`src/rtl/imem_loader_if.sv`:
```
// Byte-stream input and instruction-memory write bus of the program loader.
// The slave modport is the loader side; the master modport is the image source
// and memory side.
interface imem_loader_if #(
    parameter int ADDR_W = 8
);
    logic [7:0]        byte_in;
    logic              byte_valid;
    logic              byte_ready;
    logic              imem_we;
    logic [ADDR_W-1:0] imem_addr;
    logic [31:0]       imem_wdata;

    modport slave (
        input  byte_in,
        input  byte_valid,
        output byte_ready,
        output imem_we,
        output imem_addr,
        output imem_wdata
    );

    modport master (
        output byte_in,
        output byte_valid,
        input  byte_ready,
        input  imem_we,
        input  imem_addr,
        input  imem_wdata
    );
endinterface

```
`src/rtl/imem_loader.sv`:
```
// Program loader: packs a byte-serial image big-endian into 32-bit words,
// writes them to instruction memory from address 0, verifies a trailing
// 8-bit checksum and holds the core in reset until a clean load completes.
//
// state | meaning
// ------+------------------------------------------------------------
// IDLE  | after reset, waiting for start
// LOAD  | accepting the four bytes of the current word
// WRITE | one-cycle memory write of the packed word
// CHECK | accepting the checksum byte
// DONE  | load verified, core released
// ERROR | bad length or checksum mismatch, core held
module imem_loader #(
    parameter int DEPTH  = 256,
    parameter int ADDR_W = 8
) (
    input  logic              clk,
    input  logic              rst,
    input  logic              start,
    input  logic [ADDR_W:0]   len,
    imem_loader_if.slave      bus,
    output logic              core_hold,
    output logic              done,
    output logic              error
);
    typedef enum logic [2:0] {
        IDLE  = 3'd0,
        LOAD  = 3'd1,
        WRITE = 3'd2,
        CHECK = 3'd3,
        DONE  = 3'd4,
        ERROR = 3'd5
    } state_t;

    localparam logic [ADDR_W:0] DEPTH_V = (ADDR_W + 1)'(DEPTH);

    state_t          state_q, state_d;
    logic [ADDR_W:0] len_q, len_d;
    // One bit wider than the address so a full-depth load cannot wrap to 0.
    logic [ADDR_W:0] word_cnt_q, word_cnt_d;
    logic [1:0]      byte_cnt_q, byte_cnt_d;
    logic [7:0]      sum_q, sum_d;
    logic [31:0]     word_q, word_d;
    logic [ADDR_W:0] word_cnt_inc;
    logic            xfer;

    assign xfer         = bus.byte_valid && bus.byte_ready;
    assign word_cnt_inc = word_cnt_q + 1'b1;

    // Outputs are decoded from state or taken straight from registers.
    assign bus.byte_ready = (state_q == LOAD) || (state_q == CHECK);
    assign bus.imem_we    = (state_q == WRITE);
    assign bus.imem_addr  = word_cnt_q[ADDR_W-1:0];
    assign bus.imem_wdata = word_q;
    assign core_hold      = (state_q != DONE);
    assign done           = (state_q == DONE);
    assign error          = (state_q == ERROR);

    // State and datapath registers with synchronous reset.
    always_ff @(posedge clk) begin
        if (rst) begin
            state_q    <= IDLE;
            len_q      <= '0;
            word_cnt_q <= '0;
            byte_cnt_q <= '0;
            sum_q      <= '0;
            word_q     <= '0;
        end else begin
            state_q    <= state_d;
            len_q      <= len_d;
            word_cnt_q <= word_cnt_d;
            byte_cnt_q <= byte_cnt_d;
            sum_q      <= sum_d;
            word_q     <= word_d;
        end
    end

    // Next-state, byte packing, checksum and word counting.
    always_comb begin
        state_d    = state_q;
        len_d      = len_q;
        word_cnt_d = word_cnt_q;
        byte_cnt_d = byte_cnt_q;
        sum_d      = sum_q;
        word_d     = word_q;
        unique case (state_q)
            IDLE, DONE, ERROR: begin
                if (start) begin
                    len_d = len;
                    if ((len == '0) || (len > DEPTH_V)) begin
                        state_d = ERROR;
                    end else begin
                        word_cnt_d = '0;
                        byte_cnt_d = '0;
                        sum_d      = '0;
                        word_d     = '0;
                        state_d    = LOAD;
                    end
                end
            end
            LOAD: begin
                if (xfer) begin
                    // Shifting in from the bottom leaves the first byte in [31:24].
                    word_d     = {word_q[23:0], bus.byte_in};
                    sum_d      = sum_q + bus.byte_in;
                    byte_cnt_d = byte_cnt_q + 2'd1;
                    if (byte_cnt_q == 2'd3) begin
                        state_d = WRITE;
                    end
                end
            end
            WRITE: begin
                word_cnt_d = word_cnt_inc;
                state_d    = (word_cnt_inc == len_q) ? CHECK : LOAD;
            end
            CHECK: begin
                if (xfer) begin
                    state_d = (bus.byte_in == sum_q) ? DONE : ERROR;
                end
            end
            default: state_d = IDLE;
        endcase
    end
endmodule

```
`src/flat_wrapper.sv`:
```
// flat-port wrapper written by rule: the top's interface ports become plain ports
module imem_loader_flat 
#(
    parameter int DEPTH  = 256,
    parameter int ADDR_W = 8
)
  (clk, rst, start, len, core_hold, done, error, bus_byte_in, bus_byte_valid, bus_byte_ready, bus_imem_we, bus_imem_addr, bus_imem_wdata);
  imem_loader_if #(.ADDR_W(ADDR_W)) bus_i ();
  input  logic clk;
  input  logic rst;
  input  logic start;
  input  logic [ADDR_W:0] len;
  output logic core_hold;
  output logic done;
  output logic error;
  input wire logic [$bits(bus_i.byte_in)-1:0] bus_byte_in;
  input wire logic [$bits(bus_i.byte_valid)-1:0] bus_byte_valid;
  output wire logic [$bits(bus_i.byte_ready)-1:0] bus_byte_ready;
  output wire logic [$bits(bus_i.imem_we)-1:0] bus_imem_we;
  output wire logic [$bits(bus_i.imem_addr)-1:0] bus_imem_addr;
  output wire logic [$bits(bus_i.imem_wdata)-1:0] bus_imem_wdata;
  assign bus_i.byte_in = bus_byte_in;
  assign bus_i.byte_valid = bus_byte_valid;
  assign bus_byte_ready = bus_i.byte_ready;
  assign bus_imem_we = bus_i.imem_we;
  assign bus_imem_addr = bus_i.imem_addr;
  assign bus_imem_wdata = bus_i.imem_wdata;
  imem_loader #(.DEPTH(DEPTH), .ADDR_W(ADDR_W)) u_core (.clk(clk), .rst(rst), .start(start), .len(len), .bus(bus_i), .core_hold(core_hold), .done(done), .error(error));
endmodule
```
`config.mk`:
```
export PLATFORM = ihp-sg13g2
export DESIGN_NAME = imem_loader_flat
export DESIGN_NICKNAME = d
export VERILOG_FILES = /design/src/rtl/imem_loader_if.sv /design/src/rtl/imem_loader.sv /design/src/flat_wrapper.sv
export SDC_FILE = /design/constraint.sdc
export NUM_CORES = 1
export LEC_CHECK = 0
export BUFFER_PORTS_ARGS = -buffer_cell sg13g2_buf_2
export CAP_MARGIN = 40
export CORE_UTILIZATION = 55
export DETAILED_ROUTE_END_ITERATION = 10
export PLACE_DENSITY = 0.8
export SETUP_SLACK_MARGIN = 0.02
export SYNTH_ARGS = -nofsm -noshare
export SYNTH_HDL_FRONTEND = slang
export SYNTH_SLANG_ARGS = --single-unit
```
`constraint.sdc`:
```
create_clock -name clk -period 1.45 [get_ports clk]
set_input_delay 0.0725 -clock clk [delete_from_list [all_inputs] [get_ports clk]]
set_output_delay 0.0725 -clock clk [all_outputs]
set_load 0.1 [all_outputs]
```
==> results.sh, run 1 <==
export IMPL_total_leakage_power_nw=241
export IMPL_floorplan_tapcells=0
export IMPL_top_level_port_count=66
export IMPL_routed_wire_length_um=13600
export IMPL_die_height_um=143
export IMPL_dp_hpwl_um=10100
export IMPL_power_ir_vdd_worst_uv=3900
export IMPL_worst_r2r_startpoint="u_core.word_cnt_q[3]"
export IMPL_placed_cell_area_mm2=0.00743
export IMPL_synth_lib_cells_used_distinct=35
export IMPL_fp_dieW_um=143
export IMPL_finish_net_count=614
export IMPL_antenna_violating_nets_post_route=0
export IMPL_final_period_utilization_pct=94.1
export IMPL_grt_pass1_vias=3390
export IMPL_post_synthesis_average_cell_area_um2=15.5
export IMPL_report_final_hold_viol_count=0
export IMPL_failed_checks="fanout limit"
export IMPL_power_share_switching_pct=23.3
export IMPL_yosysWarningCount=1
export IMPL_cts_root_to_sink_buffers=2
export IMPL_dieArea_mm2=0.0204
export IMPL_synth_seq_cells=63
export IMPL_internal_power_mw=3.59
export IMPL_io_buffers=65
export IMPL_core_area_mm2=0.0113
export IMPL_seq_area_frac_synth_pct=48.4
export IMPL_worst_case_reg_to_reg_path_depth=8
export IMPL_critical_path_endpoint_category="register"
export IMPL_slew_at_the_pin_closest_to_its_max_slew_limit_ps=223
export IMPL_drcViolationCount=0
export IMPL_critPathKind="input port to register"
export IMPL_reg2reg_to="u_core.state_q[1]"
export IMPL_antenna_found_initial=0
export IMPL_first_iter_violations=232
export IMPL_switching_power_mw=1.09
export IMPL_layout_drive_gt1_share_pct=18.1
export IMPL_maxClockFrequency_mhz=733
export IMPL_gpl_final_weighted_congestion=0.500
export IMPL_timing_reg2reg_setup_slack_ps=110
export IMPL_final_max_slew_violation_count=0
export IMPL_clock_power_share_pct=28.2
export IMPL_antennaDiodeCount=0
export IMPL_cts_num_sinks=63
export IMPL_routedWlPerCell_um=23.0
export IMPL_power_density_cell_area_mw_per_mm2=568
export IMPL_min_period_ps=1360
export IMPL_worst_setup_path_startpoint="len[0]"
export IMPL_result_of_the_run="finished, violations left"
export IMPL_fanout_violations=1
export IMPL_cp_arrival_ps=1560
export IMPL_synth_cells=411
export IMPL_combinationalPowerShare_pct=17.5
export IMPL_cap_violations=0
export IMPL_cts_htree_levels=4
export IMPL_critical_path_startpoint_type="input port"
export IMPL_hold_path_class="input port to register"
export IMPL_power_sequential_fraction_pct=54.2
export IMPL_critPathCapture="u_core.sum_q[0]"
export IMPL_vias=3457
export IMPL_cts_clk_slew_worst_paths_ps=30
export IMPL_grt_setup_unrepaired="true"
export IMPL_first_drt_pass_iteration_count=4
export IMPL_hold_path_cell_count=4
export IMPL_clk_insertion_delay_late_ps=330
export IMPL_setup_viol=0
export IMPL_placementRows=28
export IMPL_cts_tree="built"
export IMPL_root_buffer="sg13g2_buf_4"
export IMPL_grt_start_max_net_pins=17
export IMPL_grt_usage_pct=9.47
export IMPL_timing_max_slew_rel_slack_pct=91.1
export IMPL_layout_cell_area_non_filler_mm2=0.00825
export IMPL_fillers=532
export IMPL_clock_skew_final_ps=7.75
export IMPL_total_negative_slack_for_setup_checks_ps=0
export IMPL_syn_to_final_growth_pct=29.3
export IMPL_start_util_pct=56.3
export IMPL_global_route_overflow_total=0
export IMPL_synth_area_mm2=0.00638
export IMPL_timing_critical_path_required_ps=1650
export IMPL_critPathMaxFanout=7
export IMPL_tritoncts_num_buffers=17
export IMPL_routed_via_density=5.84
export IMPL_grt_first_pass_wirelength_um=21900
cells in the final DEF (no fill, tap or decap), types with 13 or more instances in the layout:
cell and count:
sg13g2_nor2_1 56, sg13g2_dfrbpq_1 61, sg13g2_xnor2_1 13, sg13g2_inv_1 15, sg13g2_a21oi_1 28, sg13g2_buf_2 71, sg13g2_tiehi 63, sg13g2_nor3_1 14
sg13g2_buf_8 18, sg13g2_buf_1 35, sg13g2_a22oi_1 37, sg13g2_nand2_1 40, sg13g2_dlygate4sd3_1 19, sg13g2_o21ai_1 27
power by group through the flow:
stage	clock (mW)	sequential, mW	combinational (mW)
floorplan	0	2.60	0.506
global placement	0	2.56	0.721
detailed placement	0	2.56	0.740
CTS	1.34	2.54	0.784
global route	1.42	2.55	0.898
finish	1.32	2.54	0.821
metrics by stage:
step | util (%) | cells | total power [mW] | hold slack (ps) | setup slack (ps)
after floorplan | - | 473 | 3.11 | 173 | 37.5
after detailed placement | 65.6 | 549 | 3.30 | 254 | 100
after global placement | 65.6 | 549 | 3.28 | 259 | 133
after global routing | 72.8 | 592 | 4.86 | 46.6 | -12.8
final | 72.8 | 592 | 4.68 | 53.1 | 85.8
after CTS | 72.0 | 586 | 4.66 | 41.8 | 47.3
cell usage after synthesis (all sizes together):
master	instances	share of area [%]
nor2b	5	0.71
a21oi	28	4.0
nor3	15	2.1
or4	4	0.91
o21ai	27	3.8
buf	28	4.5
and2	8	1.1
nand3	12	1.7
nand2b	6	0.94
xor2	4	0.91
mux2	3	0.85
xnor2	13	3.0
and4	1	0.26
a221oi	3	0.68
tiehi	1	0.11
and3	4	0.80
nand3b	4	0.80
or2	4	0.57
a22oi	37	6.3
nor2	59	6.8
nand4	6	1.0
or3	3	0.60
inv	17	1.5
nand2	42	4.8
dfrbpq	63	48
nor4	6	1.2
a21o	8	1.6
cell families after synthesis:
group           synth area share (%)
simple gates                    24.4
flops                           48.4
mux                            0.853
compound gates                  16.4
buf+inv                         6.06
xor+xnor                        3.87
other cells                    0.114
area by class of cell:
cell class | count | area (µm²) | share of cell area (%)
Clock buffer | 17 | 392 | 4.75
Clock inverter | 1 | 5.44 | 0.0660
Inverter | 17 | 102 | 1.23
Multi-Input combinational cell | 302 | 2920 | 35.4
Sequential cell | 63 | 3090 | 37.4
Tie cell | 63 | 457 | 5.54
Timing Repair Buffer | 129 | 1280 | 15.6
what timing repair did:
action | in CTS | in global routing
hold buffers | 19 | 0
endpoints found under the hold margin | 22 | 0
gates resized for setup | 3 | 16
pin swaps | 0 | 11
endpoints found under the setup margin | 1 | 45
setup buffers | 0 | 7
critical path: stages:
cell                  delay [ps]
sg13g2_dlygate4sd3_1         370
sg13g2_buf_2                  90
sg13g2_or4_1                 220
sg13g2_or3_1                 180
sg13g2_nand4_1                70
sg13g2_a21o_1                160
sg13g2_buf_4                 140
sg13g2_buf_1                 110
sg13g2_nor2_2                 60
sg13g2_nor3_1                110
how the worst min path moves through the flow:
stage	startpoint	end
2_1_floorplan	len[1]	u_core.len_q[1]
3_5_place_dp	len[5]	u_core.len_q[5]
4_1_cts	start	u_core.state_q[1]
6_report	start	u_core.state_q[1]
3_3_place_gp	len[1]	u_core.len_q[1]
5_1_grt	start	u_core.state_q[1]
registers in the layout (all words and copies together), names as in the netlist:
name / cells
u_core.byte_cnt_q: 2
u_core.bus.imem_wdata: 32
u_core.sum_q: 8
u_core.state_q: 3
u_core.len_q: 9
u_core.word_cnt_q: 9
routing by layer:
layer   GRT usage, %  routed length (µm)  share of wire [%]  vias up
Metal5             0                   0                  0        -
Metal2          26.7                7740                 57     1534
Metal1             -                   -                  -     1781
Metal3          12.7                5140                 38      142
Metal4         0.184                 771                5.7        0
(Power assumes the default switching activity.)
==> run 2, diff against run 1 <==
--- a/config.mk
+++ b/config.mk
@@ -9,7 +9,9 @@
 export CAP_MARGIN = 40
 export CORE_UTILIZATION = 55
 export DETAILED_ROUTE_END_ITERATION = 10
+export MAX_ROUTING_LAYER = Metal4
 export PLACE_DENSITY = 0.8
+export RECOVER_POWER = 50
 export SETUP_SLACK_MARGIN = 0.02
 export SYNTH_ARGS = -nofsm -noshare
 export SYNTH_HDL_FRONTEND = slang
==> run 2 against run 1 <==
  * The flow still finishes with violations (fanout limit)
  * Total power is 0.28% lower
  * Cell area shrank 0.99%
  * Setup slack worse by 30 ps
  * Non-clock buffer count unchanged
  * Clock-buffer cell count is the same
  * Die area did not move
  * Sequential share of layout area rose by 0.37 points
  * Combinational power decreased by 1%
  * Global-route usage is 3.7 points higher
  * Clock skew is 1.5 ps lower
  * Sequential power hardly changed
  * Clock power about the same
  * Critical path type unchanged
  * Highest routed layer unchanged
==> results.sh, run 2 (synthesized netlist as in run 1, its figures left out) <==
export IMPL_cts_num_sinks=63
export IMPL_first_drt_pass_iteration_count=4
export IMPL_critPathTopFamily="buffers and inverters"
export IMPL_slew_at_the_pin_closest_to_its_max_slew_limit_ps=432
export IMPL_top_level_port_count=66
export IMPL_min_period_ps=1390
export IMPL_power_ir_vdd_worst_uv=3910
export IMPL_antenna_found_initial=0
export IMPL_commonest_non_fill_non_tap_cells_in_the_layout="sg13g2_buf_1 (78), sg13g2_tiehi (63), sg13g2_dfrbpq_1 (61)"
export IMPL_placementRows=28
export IMPL_grt_usage_pct=13.2
export IMPL_dp_hpwl_um=10100
export IMPL_maxClockFrequency_mhz=717
export IMPL_grt_start_max_net_pins=17
export IMPL_clk_insertion_delay_late_ps=330
export IMPL_cts_tree="built"
export IMPL_timing_critical_path_required_ps=1640
export IMPL_critical_path_max_stage_delay_ps=370
export IMPL_power_mw=4.67
export IMPL_critPathCapture="u_core.sum_q[0]"
export IMPL_largest_register_ffs=32
export IMPL_floorplan_tapcells=0
export IMPL_vias=3491
export IMPL_timing_max_slew_rel_slack_pct=82.8
export IMPL_fillers=551
export IMPL_fanout_violations=1
export IMPL_final_max_slew_violation_count=0
export IMPL_root_buffer="sg13g2_buf_4"
export IMPL_cts_htree_levels=4
export IMPL_result_of_the_run="finished, violations left"
export IMPL_power_density_cell_area_mw_per_mm2=572
export IMPL_critical_path_endpoint_category="register"
export IMPL_path_cells="dlygate4sd3_1, buf_2, or4_1, or3_1, nand4_1, a21o_1, buf_4, buf_1, nor2_1, nor3_1"
export IMPL_setup_viol=0
export IMPL_clock_skew_final_ps=6.27
export IMPL_final_period_utilization_pct=96.1
export IMPL_dieArea_mm2=0.0204
export IMPL_cp_arrival_ps=1580
export IMPL_failed_checks="fanout limit"
export IMPL_syn_to_final_growth_pct=28.0
export IMPL_die_height_um=143
export IMPL_io_buffers=65
export IMPL_critical_path_slowest_cell="sg13g2_dlygate4sd3_1"
export IMPL_path_buf_inv=4
export IMPL_worst_r2r_startpoint="u_core.word_cnt_q[0]"
export IMPL_drcViolationCount=0
export IMPL_grt_pass1_vias=3425
export IMPL_total_negative_slack_for_setup_checks_ps=0
export IMPL_reg2reg_to="u_core.state_q[1]"
export IMPL_start_util_pct=56.3
export IMPL_finish_net_count=614
export IMPL_report_final_hold_viol_count=0
export IMPL_grt_first_pass_wirelength_um=21900
export IMPL_cap_violations=0
export IMPL_total_leakage_power_nw=240
export IMPL_critical_path_startpoint_type="input port"
export IMPL_timing_reg2reg_setup_slack_ps=130
export IMPL_final_common_cell="sg13g2_buf_1"
export IMPL_fp_dieW_um=143
export IMPL_grt_setup_unrepaired="true"
export IMPL_global_route_overflow_total=0
export IMPL_routedWlPerCell_um=22.8
export IMPL_antenna_violating_nets_post_route=0
export IMPL_hold_path_class="input port to register"
export IMPL_cts_clk_slew_worst_paths_ps=30
export IMPL_tritoncts_num_buffers=17
export IMPL_first_iter_violations=225
export IMPL_critPathKind="input port to register"
export IMPL_routed_wire_length_um=13500
export IMPL_critPathMaxFanout=7
export IMPL_crit_cells=10
export IMPL_gpl_final_weighted_congestion=0.620
export IMPL_routed_via_density=5.90
export IMPL_core_area_mm2=0.0113
export IMPL_antennaDiodeCount=0
export IMPL_layout_drive_gt1_share_pct=10.6
export IMPL_cts_root_to_sink_buffers=2
export IMPL_worst_setup_path_startpoint="len[0]"
export IMPL_final_util_pct=72.1
export IMPL_worst_case_reg_to_reg_path_depth=7
[run 2: worst min path at each step]
stage / to / cells past startpoint / start
finish: u_core.state_q[1] / 4 / start
floorplan: u_core.len_q[1] / 2 / len[1]
CTS: u_core.state_q[1] / 4 / start
global placement: u_core.len_q[1] / 3 / len[1]
global route: u_core.state_q[1] / 4 / start
detailed placement: u_core.len_q[5] / 3 / len[5]
[run 2: stage by stage]
step	std cells	worst slack, ps	hold WS (ps)	area (µm²)
2_1_floorplan	473	37.5	173	6840
3_3_place_gp	549	133	259	7430
3_5_place_dp	549	100	254	7430
4_1_cts	586	47.3	41.8	8160
5_1_grt	592	-12.2	45.7	8170
6_report	592	56.1	62.1	8170
[run 2: tightest hold or removal path, delay by kind of cell]
| kind | cells | cell delay, ps |
|---|---|---|
| buf+inv | 1 | 80 |
| simple gates | 2 | 140 |
| compound gates | 1 | 60 |
[run 2: cell type report]
cell class / count / area (µm²) / share of cell area [%]
Clock buffer: 17 / 392 / 4.80
Inverter: 17 / 102 / 1.24
Sequential cell: 63 / 3090 / 37.8
Clock inverter: 1 / 5.44 / 0.0666
Multi-Input combinational cell: 302 / 2920 / 35.7
Timing Repair Buffer: 129 / 1210 / 14.8
Tie cell: 63 / 457 / 5.60
[run 2: power by group]
part	internal, mW	switching (mW)
clock network	0.831	0.488
registers	2.48	0.0636
logic	0.277	0.535
total	3.58	1.09
[run 2: routing by layer]
layer	up-vias	wire, µm	share of wire [%]	GRT usage, %
Metal5	-	0	0	-
Metal1	1785	-	-	-
Metal2	1548	7640	57	27.0
Metal3	158	5090	38	12.6
Metal4	0	769	5.7	0.184
[run 2: repair_timing]
item	in CTS	in global routing
setup endpoints to repair	1	45
setup buffers	0	7
hold endpoints to repair	22	0
hold buffers	19	0
resized for setup	3	15
pin swaps	0	11
==> run 3, diff against run 2 <==
--- a/config.mk
+++ b/config.mk
@@ -7,10 +7,13 @@
 export LEC_CHECK = 0
 export BUFFER_PORTS_ARGS = -buffer_cell sg13g2_buf_2
 export CAP_MARGIN = 40
-export CORE_UTILIZATION = 55
+export CELL_PAD_IN_SITES_DETAIL_PLACEMENT = 1
+export CELL_PAD_IN_SITES_GLOBAL_PLACEMENT = 1
+export CORE_MARGIN = 22
+export CORE_UTILIZATION = 45
 export DETAILED_ROUTE_END_ITERATION = 10
 export MAX_ROUTING_LAYER = Metal4
-export PLACE_DENSITY = 0.8
+export PLACE_DENSITY_LB_ADDON = 0.1
 export RECOVER_POWER = 50
 export SETUP_SLACK_MARGIN = 0.02
 export SYNTH_ARGS = -nofsm -noshare
==> run 3 against run 2 <==
  * Highest routed layer unchanged
  * Cell area down 0.87%
  * The run still ends with fanout limit unresolved
  * Sequential share of layout area grew 0.29 points
  * First-iteration DRC count fell by 35%
  * Critical path type unchanged
  * Total power shrank 0.29%
  * Maximum frequency shrank 2.0%
==> results.sh, run 3 (synthesized netlist as in run 1, its figures left out) <==
export IMPL_result_of_the_run="finished, violations left"
export IMPL_failed_checks="fanout limit"
export IMPL_report_final_hold_viol_count=0
export IMPL_fanout_violations=1
export IMPL_placementRows=31
export IMPL_root_buffer="sg13g2_buf_4"
export IMPL_first_drt_pass_iteration_count=4
export IMPL_slew_at_the_pin_closest_to_its_max_slew_limit_ps=451
export IMPL_fp_dieW_um=163
export IMPL_largest_register_ffs=32
export IMPL_top_level_port_count=66
export IMPL_commonest_non_fill_non_tap_cells_in_the_layout="sg13g2_buf_1 (68), sg13g2_dfrbpq_1 (63), sg13g2_tiehi (63)"
export IMPL_setup_viol=0
export IMPL_tritoncts_num_buffers=17
export IMPL_power_density_cell_area_mw_per_mm2=575
export IMPL_drcViolationCount=0
export IMPL_cp_arrival_ps=1630
export IMPL_io_buffers=65
export IMPL_die_height_um=163
export IMPL_multiInputGateArea_mm2=0.00290
export IMPL_fin_hold_ws_ps=69.2
export IMPL_antenna_violating_nets_post_route=0
export IMPL_cts_num_sinks=63
export IMPL_cts_tree="built"
export IMPL_final_common_cell="sg13g2_buf_1"
export IMPL_routedLengthmetal2_um=8520
export IMPL_grt_pass1_vias=3503
export IMPL_final_max_slew_violation_count=0
export IMPL_antenna_found_initial=0
export IMPL_timing_max_slew_rel_slack_pct=82.0
export IMPL_path_buf_inv=4
export IMPL_critical_path_slowest_cell="sg13g2_dlygate4sd3_1"
export IMPL_dp_hpwl_um=11300
export IMPL_cell_repeated_most_along_the_worst_path="sg13g2_o21ai_1"
export IMPL_path_cells="dlygate4sd3_1, buf_2, or4_1, o21ai_1, buf_1, nand2_1, o21ai_1, nand2_2, buf_2, o21ai_1, a21oi_1"
export IMPL_critPathMaxFanout=8
export IMPL_cts_root_to_sink_buffers=2
export IMPL_critical_path_endpoint_category="register"
export IMPL_grt_usage_pct=10.6
export IMPL_layout_drive_gt1_share_pct=10.7
export IMPL_clk_insertion_delay_late_ps=330
export IMPL_ff_latch_area_mm2=0.00309
export IMPL_start_util_pct=45.9
export IMPL_global_route_overflow_total=0
export IMPL_power_ir_vdd_worst_uv=8360
export IMPL_total_leakage_power_nw=341
export IMPL_syn_to_final_growth_pct=26.9
export IMPL_cap_violations=0
export IMPL_layout_cells_non_filler=588
export IMPL_critical_path_max_stage_delay_ps=370
export IMPL_clock_skew_final_ps=6.48
export IMPL_cts_clk_slew_worst_paths_ps=30
export IMPL_first_iter_violations=147
export IMPL_critPathTopFamily="buffers and inverters"
export IMPL_routed_wl_metal3_um=5760
export IMPL_grt_setup_unrepaired="true"
export IMPL_post_place_cells=548
export IMPL_floorplan_tapcells=0
export IMPL_critPathKind="input port to register"
export IMPL_total_negative_slack_for_setup_checks_ps=0
export IMPL_routed_wire_length_um=14500
export IMPL_grt_first_pass_wirelength_um=23100
export IMPL_final_util_pct=58.3
export IMPL_fillers=980
export IMPL_vias=3300
export IMPL_grt_start_max_net_pins=17
export IMPL_metal4_wirelength_um=174
export IMPL_min_period_ps=1420
export IMPL_core_area_mm2=0.0139
export IMPL_routed_via_density=5.61
export IMPL_hold_path_class="input port to register"
export IMPL_maxClockFrequency_mhz=703
export IMPL_finish_net_count=610
export IMPL_cts_htree_levels=4
export IMPL_dieArea_mm2=0.0266
export IMPL_final_period_utilization_pct=98.1
export IMPL_timing_critical_path_required_ps=1660
export IMPL_gpl_final_weighted_congestion=0.618
export IMPL_critical_path_startpoint_type="input port"
export IMPL_antennaDiodeCount=0
export IMPL_routedWlPerCell_um=24.6
## run 3: where the power goes
group / switching [mW] / internal (mW)
sequential: 0.0606 / 2.47
combinational: 0.544 / 0.256
clock: 0.492 / 0.831
## run 3: through the flow
stage | instance area, µm² | power, mW | setup slack (ps)
after floorplan | 6840 | 3.11 | 37.5
after global placement | 7430 | 3.30 | 112
after detailed placement | 7430 | 3.31 | 89.3
after CTS | 8140 | 4.68 | 49.8
after global routing | 8100 | 4.84 | -9.31
final | 8100 | 4.66 | 27.6
## run 3: area by class of cell
class,instances,area share (%)
Timing Repair Buffer,125,14.2
Multi-Input combinational cell,302,35.8
Inverter,17,1.25
Tie cell,63,5.65
Clock buffer,17,4.84
Clock inverter,1,0.0672
Sequential cell,63,38.1
## run 3: repair_timing
item / in CTS / in global routing
hold buffers: 19 / 0
hold endpoints to repair: 20 / 0
setup buffers: 0 / 3
gates resized for setup: 0 / 6
setup endpoints to repair: 0 / 19
## run 3: worst paths after layout
| path | from | to | slack [ps] | cells past startpoint |
|---|---|---|---|---|
| worst max-delay path | len[2] | u_core.word_cnt_q[1] | 30 | 11 |
| worst min register to register | u_core.bus.imem_wdata[30] | u_core.bus.imem_wdata[30] | 310 | 2 |
| worst min-delay path | start | u_core.state_q[1] | 70 | 4 |
| worst max register to register | u_core.sum_q[1] | u_core.sum_q[6] | 130 | 8 |
## run 3: worst register-to-register path: cells and delay by family, from the launching register on
family	cells	stage delay, ps
flops	1	230
simple gates	5	630
compound gates	2	220
buf+inv	1	120
## run 3: metal layers
| layer | vias to the layer above | global-route usage (%) | share of wire [%] |
|---|---|---|---|
| Metal5 | - | - | 0 |
| Metal4 | 0 | 0.0520 | 1.2 |
| Metal3 | 31 | 11.0 | 40 |
| Metal2 | 1492 | 20.6 | 59 |
| Metal1 | 1777 | - | - |
